### src/rtl/comp_mag_seq_if.sv
// rtl/comp_mag_seq_if.sv - start/result bundle for the sequential magnitude comparator
interface comp_mag_seq_if #(
  parameter int W = 16
);
  logic         start;
  logic         sgn;
  logic [W-1:0] a;
  logic [W-1:0] b;
  logic         ready;
  logic         done;
  logic         gt;
  logic         eq;
  logic         lt;

  modport master (
    output start, sgn, a, b,
    input  ready, done, gt, eq, lt
  );

  modport slave (
    input  start, sgn, a, b,
    output ready, done, gt, eq, lt
  );
endinterface

### src/rtl/comp_mag_seq.sv
// rtl/comp_mag_seq.sv - MSB-first digit-serial magnitude comparator with early exit
module comp_mag_seq #(
  parameter int W     = 16,
  parameter int DIGIT = 2
) (
  input  logic           clk,
  input  logic           reset,
  comp_mag_seq_if.slave  bus
);
  localparam int           NDIG     = W / DIGIT;
  localparam int           IW       = (NDIG > 1) ? $clog2(NDIG) : 1;
  localparam logic [IW-1:0] LAST_IDX = IW'(NDIG - 1);
  localparam logic [W-1:0]  MSB_MASK = W'(1) << (W - 1);

  typedef enum logic [1:0] {IDLE, RUN, DONE} state_t;

  state_t          state;
  state_t          next_state;
  logic [W-1:0]    a_r;
  logic [W-1:0]    b_r;
  logic [IW-1:0]   idx;
  logic [DIGIT-1:0] a_dig;
  logic [DIGIT-1:0] b_dig;
  logic            gt_r;
  logic            eq_r;
  logic            lt_r;
  logic            accept;

  assign accept = bus.start && (state == IDLE);
  assign a_dig  = a_r[int'(idx) * DIGIT +: DIGIT];
  assign b_dig  = b_r[int'(idx) * DIGIT +: DIGIT];

  always_ff @(posedge clk or posedge reset) begin
    if (reset) state <= IDLE;
    else       state <= next_state;
  end

  always_comb begin
    next_state = state;
    case (state)
      IDLE: if (bus.start) next_state = RUN;
      RUN:  if ((a_dig != b_dig) || (idx == '0)) next_state = DONE;
      DONE: next_state = IDLE;
      default: next_state = IDLE;
    endcase
  end

  always_comb begin
    bus.ready = 1'b0;
    bus.done  = 1'b0;
    case (state)
      IDLE:    bus.ready = 1'b1;
      DONE:    bus.done  = 1'b1;
      default: ;
    endcase
  end

  // Flipping the MSB maps two's complement onto offset binary, so one unsigned digit compare serves both modes.
  always_ff @(posedge clk or posedge reset) begin
    if (reset) begin
      a_r  <= '0;
      b_r  <= '0;
      idx  <= '0;
      gt_r <= 1'b0;
      eq_r <= 1'b0;
      lt_r <= 1'b0;
    end else if (accept) begin
      a_r  <= bus.a ^ (bus.sgn ? MSB_MASK : '0);
      b_r  <= bus.b ^ (bus.sgn ? MSB_MASK : '0);
      idx  <= LAST_IDX;
      gt_r <= 1'b0;
      eq_r <= 1'b0;
      lt_r <= 1'b0;
    end else if (state == RUN) begin
      if (a_dig > b_dig)      gt_r <= 1'b1;
      else if (a_dig < b_dig) lt_r <= 1'b1;
      else if (idx == '0)     eq_r <= 1'b1;
      else                    idx  <= idx - 1'b1;
    end
  end

  assign bus.gt = gt_r;
  assign bus.eq = eq_r;
  assign bus.lt = lt_r;
endmodule

### src/flat_wrapper.sv
// flat-port wrapper written by rule: the top's interface ports become plain ports
module comp_mag_seq_flat 
#(
  parameter int W     = 16,
  parameter int DIGIT = 2
)
  (clk, reset, bus_start, bus_sgn, bus_a, bus_b, bus_ready, bus_done, bus_gt, bus_eq, bus_lt);
  comp_mag_seq_if #(.W(W)) bus_i ();
  input  logic clk;
  input  logic reset;
  input wire logic [$bits(bus_i.start)-1:0] bus_start;
  input wire logic [$bits(bus_i.sgn)-1:0] bus_sgn;
  input wire logic [$bits(bus_i.a)-1:0] bus_a;
  input wire logic [$bits(bus_i.b)-1:0] bus_b;
  output wire logic [$bits(bus_i.ready)-1:0] bus_ready;
  output wire logic [$bits(bus_i.done)-1:0] bus_done;
  output wire logic [$bits(bus_i.gt)-1:0] bus_gt;
  output wire logic [$bits(bus_i.eq)-1:0] bus_eq;
  output wire logic [$bits(bus_i.lt)-1:0] bus_lt;
  assign bus_i.start = bus_start;
  assign bus_i.sgn = bus_sgn;
  assign bus_i.a = bus_a;
  assign bus_i.b = bus_b;
  assign bus_ready = bus_i.ready;
  assign bus_done = bus_i.done;
  assign bus_gt = bus_i.gt;
  assign bus_eq = bus_i.eq;
  assign bus_lt = bus_i.lt;
  comp_mag_seq #(.W(W), .DIGIT(DIGIT)) u_core (.clk(clk), .reset(reset), .bus(bus_i));
endmodule
### config.mk
export PLATFORM = ihp-sg13g2
export DESIGN_NAME = comp_mag_seq_flat
export DESIGN_NICKNAME = d
export VERILOG_FILES = /design/src/rtl/comp_mag_seq_if.sv /design/src/rtl/comp_mag_seq.sv /design/src/flat_wrapper.sv
export SDC_FILE = /design/constraint.sdc
export NUM_CORES = 1
export LEC_CHECK = 0
export ABC_CLOCK_PERIOD_IN_PS = 2090
export BUFFER_PORTS_ARGS = -buffer_cell sg13g2_buf_2
export CAP_MARGIN = 0
export CORE_MARGIN = 22
export CORE_UTILIZATION = 48
export CTS_BUF_LIST = sg13g2_buf_4
export DETAILED_ROUTE_END_ITERATION = 6
export PLACE_DENSITY_LB_ADDON = 0.25
export SLEW_MARGIN = 20
export SYNTH_ARGS = -nofsm -noshare
export SYNTH_HDL_FRONTEND = slang
export SYNTH_SLANG_ARGS = --single-unit
### constraint.sdc
create_clock -name clk -period 2.09 [get_ports clk]
set_clock_uncertainty 0.2 [all_clocks]
set_input_delay 0.3135 -clock clk [delete_from_list [all_inputs] [get_ports clk]]
set_output_delay 0.3135 -clock clk [all_outputs]
set_load 0.01 [all_outputs]
Word-level counts from Yosys, hierarchy flattened
Cells that the tools add are included.

$add $sub $neg: 1. $lt $le $gt $ge: 2. Equality and inequality tests: 8. Shifts and indexed selects: 2. Multiplexer cells: 23. Bitwise logic cells: 2. Reductions and logical operators: 13.

Operator list (count): 16-bit by 5-bit variable part select with 2-bit output (2); 16-bit XOR (2); 16-bit 2-to-1 mux (1); 3-bit 2-to-1 mux (5); 1-bit 2-to-1 mux (14); 2-bit by 1-bit != test with 1-bit output, second input constant (4); 4-bit AND reduction (2); 2-bit nonzero test (4); 2-bit 2-to-1 mux (2); 2-bit case mux with 2 select lines (1); 2-bit AND reduction (2); 3-bit logical NOT (1); 3-bit AND reduction (1); 3-bit by 1-bit subtractor with 3-bit output, second input constant (1); 2-bit by 1-bit == test with 1-bit output, second input constant (1); 2-bit == test, second input constant (1); 2-bit greater-than comparator (1); 2-bit logical NOT (1); 2-bit less-than comparator (1); 2-bit != test (1); 2-bit != test, second input constant (1); 1-bit logical AND (1); 1-bit logical OR (1).

Flip-flop bits (word level): 40. Input bits: 36. Output and inout bits: 5. Word-level logic and storage cells: 58.

Logic depth before layout (Yosys ltp)
Gate-level depths: netlist of the first run.

Depth after elaboration: 6. Mapped depth: 7.

Worst setup path before layout of the first run
Ideal clock, no wire load.

Kind: flip-flop to flip-flop. Start: register u_core.idx[2]. End: register u_core.idx[1]. Library setup time: 0.117 ns. Arrival: 1.212 ns. Data required time: 1.773 ns. Path slack: 0.562 ns. Cell stages (with the launch flop): 8. Buffers on the path: 1. Clock period less this slack: 1.528 ns. Path through: dfrbpq_1 -> buf_16 -> mux4_1 -> mux2_2 -> xnor2_1 -> and3_2 -> and4_1 -> or3_1.

Longest elaborated chain between the ends: 4.

RTL lines: from (decl) (line comp_mag_seq.sv:21) `logic [IW-1:0] idx;`; from (signal assigned) (line comp_mag_seq.sv:78) `else idx <= idx - 1'b1;`; 16-bit by 5-bit variable part select with 2-bit output (on tied branches) (line comp_mag_seq.sv:30, comp_mag_seq.sv:31); 2-bit less-than comparator / 2-bit greater-than comparator (equally long branches) (line comp_mag_seq.sv:76, comp_mag_seq.sv:75); 2-bit by 1-bit != test with 1-bit output (no source line); 4-bit AND reduction (no source line) (*).

Every way passes the cells marked *; elsewhere a longest branch is shown, timed or not. A chain may end at the register's enable or synchronous reset.

Final worst setup path of the first run
Same ends and word-level chain as after synthesis.

==> results of run 1 <==
area by class of cell:
| type | instances | area (µm²) | area share |
|---|---|---|---|
| clock buffer | 9 | 131 | 0.0333 |
| multi-input combinational | 85 | 1330 | 0.340 |
| sequential | 40 | 1960 | 0.500 |
| timing repair buffer | 54 | 464 | 0.118 |
| inverter | 6 | 34.5 | 0.00879 |
power groups by stage:
stage / sequential [mW] / clock (mW) / combinational (mW)
CTS: 1.66 / 0.329 / 0.763
floorplan: 1.61 / 0 / 0.639
global route: 1.68 / 0.354 / 0.822
finish: 1.65 / 0.320 / 0.761
global placement: 1.67 / 0 / 0.722
detailed placement: 1.67 / 0 / 0.763
routing by layer:
metal   routed length, µm  GRT usage
Metal2               3360      0.138
Metal3               2510     0.0793
Metal4                 45          0
Metal5                  0          0
synth_stat cells, drive strengths merged:
cell,number
dfrbpq,40
mux2,34
mux4,8
a21oi,7
buf,6
inv,6
nand2,6
nor2,6
o21ai,6
xnor2,4
nand2b,3
nand3,3
nor2b,2
or2,2
and2,1
and3,1
and4,1
or3,1
final timing paths:
kind	startpoint	endpoint	slack (ns)
setup / recovery	u_core.idx[2]	u_core.idx[1]	0.33
hold / removal	bus_b[8]	u_core.b_r[8]	0.08
setup reg to reg	u_core.idx[2]	u_core.idx[1]	0.33
hold reg to reg	u_core.bus.eq	u_core.bus.eq	0.10
max in group asynchronous	reset	u_core.b_r[9]	0.93
min in group asynchronous	reset	u_core.a_r[9]	0.25
worst max-delay path: stages, from the launching register on:
cell and delay (ns):
dfrbpq_1 0.29, buf_1 0.23, mux4_1 0.20, mux2_2 0.17, xnor2_1 0.11, and3_2 0.20
and4_1 0.17, or3_1 0.08
state kept, by name (all words and copies together), names as in the netlist:
register       cells
u_core.a_r        16
u_core.bus.lt      1
u_core.bus.eq      1
u_core.state       2
u_core.b_r        16
u_core.idx         3
u_core.bus.gt      1
cell families (layout without fill, tap and decap cells):
logic type | count (synthesis) | in the layout
multiplexers | 42 | 42
flip-flops | 40 | 40
AND/OR/NAND/NOR | 26 | 26
AO/OA/AOI/OAI | 13 | 13
buffers and inverters | 12 | 69
XOR/XNOR | 4 | 4
==> implementation parameters, run 1 <==
Parameter                              Value

Outcome
  Outcome ... complete, no violations

Power
  Leakage power figure ... 217 nW
  Power after layout ... 2.74 mW
  Fraction of power spent switching nets ... 0.223
  Maximum vdd ir drop ... 4.02 mV
  Net load switching power ... 0.610 mW
  Reg power frac ... 0.605
  Combinational Power Share ... 0.278
  Internal portion of total power ... 2.13 mW
  Clock network fraction of total power ... 0.117
  Pwr per Cell Area ... 698 nW/µm²

Timing
  Number of endpoints failing setup at the final stage ... 0
  Maximum clock frequency ... 0.567 GHz
  Actual transition at the worst max-transition pin ... 0.255 ns
  TNS Setup ... 0 ns
  Post-route clock period utilization ... 0.844
  Clock period minus worst slack ... 1.76 ns
  Final Hold Fails ... 0
  Crit path setup slack, layout ... 0.326 ns
  Min Hold Slack ... 0.0776 ns
  Total count of max-transition violations in the final report ... 0
  Relative max-transition margin ... 0.898
  Number of max-fanout violations in the final report ... 0
  Unrepaired setup endpoints after global routing ... no

Job
  # Max-Cap Violations ... 0

Global route
  Number of global-route vias before repair ... 1319
  Initial antenna violation count ... 0
  Final global-route overflow total ... 0
  Global Route Usage Sum ... 0.0526
  First-pass GRT wire length ... 9090 µm
  Pin count of the biggest net entering global routing ... 9

Finish
  Share of post-route cells with drive strength above 1 ... 0.284
  Final core utilization ... 0.558
  Area added between synthesis and finish ... 13.8%
  Post-layout net count ... 232
  Top library cells by usage in the layout, fill and taps aside ... buf_2, dfrbpq_1, mux2_1, buf_1, buf_4
  Number of filler cells placed in the layout ... 379
  Fin cells ... 194
  Final cell area excluding filler cells ... 3920 µm²
  Number of diodes added for antenna fixing ... 0

Synth
  Post-synthesis share of cell area spent on and, or, nand and nor gates ... 0.0674
  Proportion of netlist area held by the largest area contributor ... 0.568
  Largest cells by area after synthesis ... dfrbpq_1, mux2_1, mux4_1
  Syn Area/Cell ... 25.2 µm²
  Total standard cell area after synthesis ... 3450 µm²
  Xor and xnor area share after synthesis ... 0.0168
  Post-synth cell types ... 23
  Compound-gate portion of the synthesized area ... 0.0342
  Leading area contributor after synthesis ... dfrbpq_1
  Multiplexer share of the synthesized area ... 0.268
  Total nets after synthesis ... 173
  Main combinational cell family by area after synthesis ... multiplexers
  Number of warnings printed during yosys synthesis ... 1
  Part of the Yosys area used for sequential elements ... 0.568
  Gate count after technology mapping ... 137
  Total of flip-flops plus latches after synthesis ... 40

Place
  Post-place setup slack ... 0.338 ns
  Placed cell count ... 185
  Gp weighted congestion ... 0.523
  Cell area reported after detailed placement ... 3790 µm²
  Number of buffers inserted by port buffering ... 40
  HPWL after detailed placement ... 4790 µm

Clock tree
  Number of gates given a new drive strength after cts ... 0
  Number of buffers added by the clock tree synthesis step ... 9
  Number of levels in the clock H-tree ... 3
  Clock tree from TritonCTS ... done
  Source-to-sink clock delay at the later pin of the worst-skew pair ... 0.22 ns
  Clock Pin Slew Worst Setup and Hold Paths ... 0.04 ns
  Cts-stage hold buffer count ... 0
  Clock tree buffer depth ... 2
  Root buffer selected by CTS ... buf_4
  CTS Sinks ... 40
  Setup repair bufs after CTS ... 0

Setup path
  Sort of element at the end of the critical path ... flip-flop
  Highest net fanout along the worst path ... 8
  Element type at the critical path start ... flip-flop
  Worst r2r path cells ... 7
  Required time at the worst-slack endpoint ... 2.00 ns
  Critical path start-end classification ... reg2reg
  Data arrival time at the worst-slack endpoint ... 1.67 ns

Worst hold path
  Count of cells along the worst hold path ... 2
  Min-Delay Path Class ... in2reg

Route
  Post-DRT Antenna Nets ... 0
  Mean routed wirelength per cell ... 30.5 µm
  First-pass detailed-route iteration total ... 4
  Post-route DRC violation count ... 0
  Vias ... 1186
  Post-DR vias/cell ... 6.11
  Final Routed Wirelength ... 5910 µm
  Drt first-iter violations ... 42

Floorplanning
  Number of top-level pins ... 41
  Chip Width ... 129 µm
  Height of the die ... 129 µm
  Die area ... 16600 µm²
  Starting utilization of the core area ... 0.491
  Well-tap cell count ... 0
  Row cnt ... 22
  Core Area ... 7030 µm²
Power figures use the tool's default switching activity.
==> run 2, diff against run 1 <==
--- a/config.mk
+++ b/config.mk
@@ -5,7 +5,7 @@
 export SDC_FILE = /design/constraint.sdc
 export NUM_CORES = 1
 export LEC_CHECK = 0
-export ABC_CLOCK_PERIOD_IN_PS = 2090
+export ABC_CLOCK_PERIOD_IN_PS = 1500
 export BUFFER_PORTS_ARGS = -buffer_cell sg13g2_buf_2
 export CAP_MARGIN = 0
 export CORE_MARGIN = 22
==> constraint.sdc (replaced) <==
create_clock -name clk -period 1.5 [get_ports clk]
set_clock_uncertainty 0.2 [all_clocks]
set_input_delay 0.225 -clock clk [delete_from_list [all_inputs] [get_ports clk]]
set_output_delay 0.225 -clock clk [all_outputs]
set_load 0.01 [all_outputs]
==> run 2 against run 1 <==
The flow now finishes with violations (negative setup slack). Critical endpoint is now u_core.idx[0]. Clock power grew 50%. Via count grew 17%. Total power grew 47%. Die area is the same. Register-to-register slack lost 0.35 ns. Global-route usage grew 0.42 points. Largest cell class unchanged. Design area grew 18%. Critical path depth grew 1. Non-clock buffer count grew 45. First-iteration DRC count grew 100%. Wire length grew 8.4%. Sequential share of layout area shrank 7.4 points.
==> implementation parameters, run 2 (synthesis results as in run 1) <==
Parameter                              Value

Global route
  Initial antenna violation count ... 0
  Final global-route overflow total ... 0
  Pin count of the biggest net entering global routing ... 9
  Global Route Usage Sum ... 0.0568
  Number of global-route vias before repair ... 1521
  First-pass GRT wire length ... 9900 µm

Setup path
  Critical path's most frequent cell ... nand3_1
  Data arrival time at the worst-slack endpoint ... 1.43 ns
  Highest net fanout along the worst path ... 8
  Stage delay of the slowest cell on the critical path ... 0.23 ns
  Required time at the worst-slack endpoint ... 1.40 ns
  Critical-path cell list ... buf_8 > mux4_1 > mux2_1 > xnor2_1 > and3_2 > buf_1 > nand3_1 > nand3_1
  Critical path start-end classification ... reg2reg
  Element type at the critical path start ... flip-flop
  Sort of element at the end of the critical path ... flip-flop
  Worst path bufs/invs ... 2
  Slowest library cell on the worst path ... mux4_1
  Top delay family on crit path ... multiplexers

Timing
  Final Hold Fails ... 0
  Unrepaired setup endpoints after global routing ... yes
  Number of endpoints failing setup at the final stage ... 4
  Actual transition at the worst max-transition pin ... 0.235 ns
  Maximum clock frequency ... 0.655 GHz
  Relative max-transition margin ... 0.906
  Clock period minus worst slack ... 1.53 ns
  Crit path setup slack, layout ... -0.0273 ns
  Total count of max-transition violations in the final report ... 0
  Post-route clock period utilization ... 1.02
  Number of max-fanout violations in the final report ... 0

Route
  Drt first-iter violations ... 84
  Post-DRT Antenna Nets ... 0
  First-pass detailed-route iteration total ... 4
  Post-route DRC violation count ... 0
  Post-route Metal2 wirelength ... 3690 µm
  Post-DR vias/cell ... 5.62
  Mean routed wirelength per cell ... 26.1 µm
  Metal4 WL ... 159 µm
  Vias ... 1383
  Final Routed Wirelength ... 6410 µm
  Detailed-routed wire length on Metal3 ... 2560 µm

Clock tree
  Clock Pin Slew Worst Setup and Hold Paths ... 0.04 ns
  Source-to-sink clock delay at the later pin of the worst-skew pair ... 0.23 ns
  Clock tree buffer depth ... 2
  Root buffer selected by CTS ... buf_4
  CTS Sinks ... 40
  Clock tree from TritonCTS ... done
  Number of levels in the clock H-tree ... 3
  Number of buffers added by the clock tree synthesis step ... 9

Place
  Number of buffers inserted by port buffering ... 40
  Post-place setup slack ... -0.0229 ns
  HPWL after detailed placement ... 4730 µm
  Placed cell count ... 191
  Gp weighted congestion ... 0.497
  Cell area reported after detailed placement ... 3870 µm²

Power
  Maximum vdd ir drop ... 9.90 mV
  Power after layout ... 4.03 mW
  Leakage power figure ... 190 nW
  Pwr per Cell Area ... 873 nW/µm²

Finish
  Area added between synthesis and finish ... 33.8%
  Share of post-route cells with drive strength above 1 ... 0.272
  Number of filler cells placed in the layout ... 328
  Largest registers ... u_core.a_r (16), u_core.b_r (16), u_core.idx (3)
  Footprint of the multi-input gates ... 1340 µm²
  Fin cells ... 246
  Post-layout net count ... 277
  Final cell area excluding filler cells ... 4610 µm²
  Leading cell type in the layout, fill and taps excluded ... buf_2
  Combined flip-flop and latch cell area ... 1960 µm²
  Top library cells by usage in the layout, fill and taps aside ... buf_2, dfrbpq_1, mux2_1, dlygate4sd3_1, buf_1
  Number of diodes added for antenna fixing ... 0

Floorplanning
  Starting utilization of the core area ... 0.491
  Die area ... 16600 µm²
  Height of the die ... 129 µm
  Number of top-level pins ... 41
  Core Area ... 7030 µm²
  Well-tap cell count ... 0
  Chip Width ... 129 µm
  Row cnt ... 22

Outcome
  Outcome ... complete, but fails checks
  Violated checks ... negative setup slack

Job
  # Max-Cap Violations ... 0

Worst hold path
  Min-Delay Path Class ... in2reg
-- run 2: cell count changes in the layout (fill, tap and decap cells not counted) --
cell and delta:
dfrbpq_2 +2, buf_2 +7, dfrbpq_1 -2, buf_1 +6
a21oi_1 -1, inv_1 +7, dlygate4sd3_1 +30, buf_8 +2
a21oi_2 +1
-- run 2: worst register-to-register path, stage by stage, from the launching register on --
cell	delay, ns
dfrbpq_2	0.20
buf_8	0.10
mux4_1	0.23
mux2_1	0.15
xnor2_1	0.11
and3_2	0.19
buf_1	0.08
nand3_1	0.08
nand3_1	0.06
-- run 2: worst paths after layout --
check	startpoint	slack [ns]	cells after the start	endpoint
worst max-delay path	u_core.idx[1]	-0.03	8	u_core.idx[0]
worst min-delay path	bus_b[15]	0.02	3	u_core.b_r[15]
worst max register to register	u_core.idx[1]	-0.03	8	u_core.idx[0]
worst min register to register	u_core.bus.eq	0.09	2	u_core.bus.eq
max in group asynchronous	reset	0.64	4	u_core.b_r[14]
min in group asynchronous	reset	0.13	2	u_core.a_r[9]
-- run 2: cell type report --
class | count | share of cell area
clock buffer | 9 | 0.0283
clock inverter | 7 | 0.00826
inverter | 6 | 0.00747
multi-input combinational | 85 | 0.290
sequential | 40 | 0.425
timing repair buffer | 99 | 0.240
-- run 2: through the flow --
step                      TNS (ns)  utilization  hold WS [ns]
final                      -0.0837        0.657        0.0207
after global routing        -0.459        0.657        0.0255
after CTS                 -0.00260        0.647      0.000244
after detailed placement   -0.0303        0.551        0.0852
after global placement           0        0.551        0.0732
after floorplan                  0            -        0.0813
-- run 2: metal layers --
metal	vias up	share of wire	GRT usage
Metal4	0	0.025	0
Metal3	26	0.40	0.0831
Metal5	-	0	0
Metal1	745	-	-
Metal2	612	0.58	0.153
-- run 2: what timing repair did --
item,4_1_cts,5_1_grt
endpoints found under the setup margin,3,7
pin swaps,3,7
gates resized for setup,2,3
endpoints found under the hold margin,29,1
setup buffers,3,7
hold buffers,29,1
-- run 2: where the power goes --
part,switching (mW),internal (mW)
combinational,0.481,0.773
clock,0.245,0.234
sequential,0.192,2.10
==> run 3, diff against run 2 <==
--- a/config.mk
+++ b/config.mk
@@ -9,7 +9,7 @@
 export BUFFER_PORTS_ARGS = -buffer_cell sg13g2_buf_2
 export CAP_MARGIN = 0
 export CORE_MARGIN = 22
-export CORE_UTILIZATION = 48
+export CORE_UTILIZATION = 50
 export CTS_BUF_LIST = sg13g2_buf_4
 export DETAILED_ROUTE_END_ITERATION = 6
 export PLACE_DENSITY_LB_ADDON = 0.25
==> run 3 against run 2 <==
The run still ends with negative setup slack unresolved. Die area decreased by 2.6%. Clock-buffer cell count unchanged. Flip-flop and latch count unchanged. Wire length decreased by 1.3%. Highest routed layer unchanged.
==> implementation parameters, run 3 (synthesis results as in run 1) <==
Parameter                              Value

Worst hold path
  Startpoint of the tightest hold check path ... bus_b[15]
  Min-Delay Path Class ... in2reg

Outcome
  Violated checks ... negative setup slack
  Outcome ... complete, but fails checks

Timing
  Final Hold Fails ... 0
  Actual transition at the worst max-transition pin ... 0.224 ns
  Relative max-transition margin ... 0.911
  Number of endpoints failing setup at the final stage ... 3
  Maximum clock frequency ... 0.648 GHz
  Crit path setup slack, layout ... -0.0426 ns
  Total count of max-transition violations in the final report ... 0
  Number of max-fanout violations in the final report ... 0
  Unrepaired setup endpoints after global routing ... yes
  TNS Setup ... -0.0814 ns
  Post-route clock period utilization ... 1.03
  Clock period minus worst slack ... 1.54 ns

Finish
  Share of post-route cells with drive strength above 1 ... 0.275
  Area added between synthesis and finish ... 33.5%
  Largest registers ... u_core.a_r (16), u_core.b_r (16), u_core.idx (3)
  Number of diodes added for antenna fixing ... 0
  Post-layout net count ... 275
  Leading cell type in the layout, fill and taps excluded ... buf_2
  Top library cells by usage in the layout, fill and taps aside ... buf_2, dfrbpq_1, mux2_1, dlygate4sd3_1, buf_1
  Footprint of the multi-input gates ... 1340 µm²
  Number of filler cells placed in the layout ... 287
  Final core utilization ... 0.702
  Combined flip-flop and latch cell area ... 1960 µm²

Setup path
  Data arrival time at the worst-slack endpoint ... 1.45 ns
  Startpoint of the most critical setup path ... u_core.idx[2]
  Element type at the critical path start ... flip-flop
  Critical path start-end classification ... reg2reg
  Source of the worst register-to-register timing path ... u_core.idx[2]
  Required time at the worst-slack endpoint ... 1.41 ns
  Register-to-register path setup slack ... -0.04 ns
  Stage delay of the slowest cell on the critical path ... 0.26 ns
  Sort of element at the end of the critical path ... flip-flop
  Slowest library cell on the worst path ... mux4_1
  Critical-path cell list ... mux4_1 > mux2_2 > xnor2_1 > and3_2 > a21oi_1 > or3_1
  Highest net fanout along the worst path ... 6

Global route
  Metal2 Resource Use GR ... 0.151
  Most Used Layer, Global Route ... Metal2
  Initial antenna violation count ... 0
  Global routing Metal3 resource utilization ... 0.0880
  Metal4 usage in global routing ... 0
  Global Route Usage Sum ... 0.0577
  Final global-route overflow total ... 0
  Number of global-route vias before repair ... 1530
  First-pass GRT wire length ... 9950 µm
  Pin count of the biggest net entering global routing ... 9

Floorplanning
  Starting utilization of the core area ... 0.526
  Height of the die ... 127 µm
  Well-tap cell count ... 0
  Core Area ... 6550 µm²
  Die area ... 16100 µm²
  Chip Width ... 127 µm
  Number of top-level pins ... 41
  Row cnt ... 21

Place
  HPWL after detailed placement ... 4730 µm
  Number of buffers inserted by port buffering ... 40
  Post-place setup slack ... -0.0585 ns
  Gp weighted congestion ... 0.518

Clock tree
  Root buffer selected by CTS ... buf_4
  Number of buffers added by the clock tree synthesis step ... 9
  CTS Sinks ... 40
  Source-to-sink clock delay at the later pin of the worst-skew pair ... 0.22 ns
  Clock tree from TritonCTS ... done
  Clock Pin Slew Worst Setup and Hold Paths ... 0.04 ns
  Clock tree buffer depth ... 2
  Number of levels in the clock H-tree ... 3

Power
  Pwr per Cell Area ... 869 nW/µm²
  Power after layout ... 4.00 mW
  Maximum vdd ir drop ... 5.98 mV
  Leakage power figure ... 161 nW

Route
  Vias ... 1395
  Mean routed wirelength per cell ... 25.9 µm
  Post-route DRC violation count ... 0
  Post-DRT Antenna Nets ... 0
  Final Routed Wirelength ... 6320 µm
  First-pass detailed-route iteration total ... 4
  Post-DR vias/cell ... 5.72
  Drt first-iter violations ... 70

Job
  # Max-Cap Violations ... 0
-- run 3: cell types whose count changed in the layout (fill, tap and decap cells not counted) --
cell	change
buf_1	-1
buf_2	-1
nor2_1	-1
nor2_2	+1
-- run 3: area by class of cell --
class | count | area share
multi-input cells | 85 | 0.292
repair buffers | 97 | 0.237
inverters | 6 | 0.00749
flip-flops and latches | 40 | 0.427
clock inverters | 7 | 0.00828
clock buffers | 9 | 0.0284
-- run 3: path summary, 6_finish.rpt --
kind	end	depth (start not counted)
max	u_core.idx[1]	6
min	u_core.b_r[15]	3
max reg2reg	u_core.idx[1]	6
min reg2reg	u_core.bus.eq	2
max in group asynchronous	u_core.a_r[2]	4
min in group asynchronous	u_core.a_r[7]	2
-- run 3: report_power, final --
group / switching [mW] / total [mW] / internal (mW)
clock network: 0.245 / 0.479 / 0.234
logic: 0.476 / 1.23 / 0.752
registers: 0.189 / 2.29 / 2.10
-- run 3: what timing repair did --
item	CTS	global route
setup endpoints to repair	3	7
hold buffers	30	0
endpoints found under the hold margin	30	0
pin swaps	5	7
setup buffers	5	2
gates cloned	0	0
gates resized for setup	6	1
-- run 3: per-layer routing --
layer / share of wire / wire, µm
Metal5: 0 / 0
Metal2: 0.56 / 3550
Metal4: 0.016 / 102
Metal3: 0.42 / 2680
-- run 3: worst max-delay path, delay by kind of cell, from the launching register on --
kind | cells | cell delay (ns)
xor gates and xnor gates | 1 | 0.12
AOI/OAI and AO/OA | 1 | 0.09
DFF | 1 | 0.25
muxes | 2 | 0.41
and+or+nand+nor | 2 | 0.35
-- run 3: stage by stage --
stage	hold WS (ns)	std cells	instance area, µm²
after floorplan	0.0813	137	3450
after global placement	0.0718	191	3870
after detailed placement	0.0816	191	3870
after CTS	0.00386	242	4580
after global routing	0.0257	244	4600
final	0.0225	244	4600
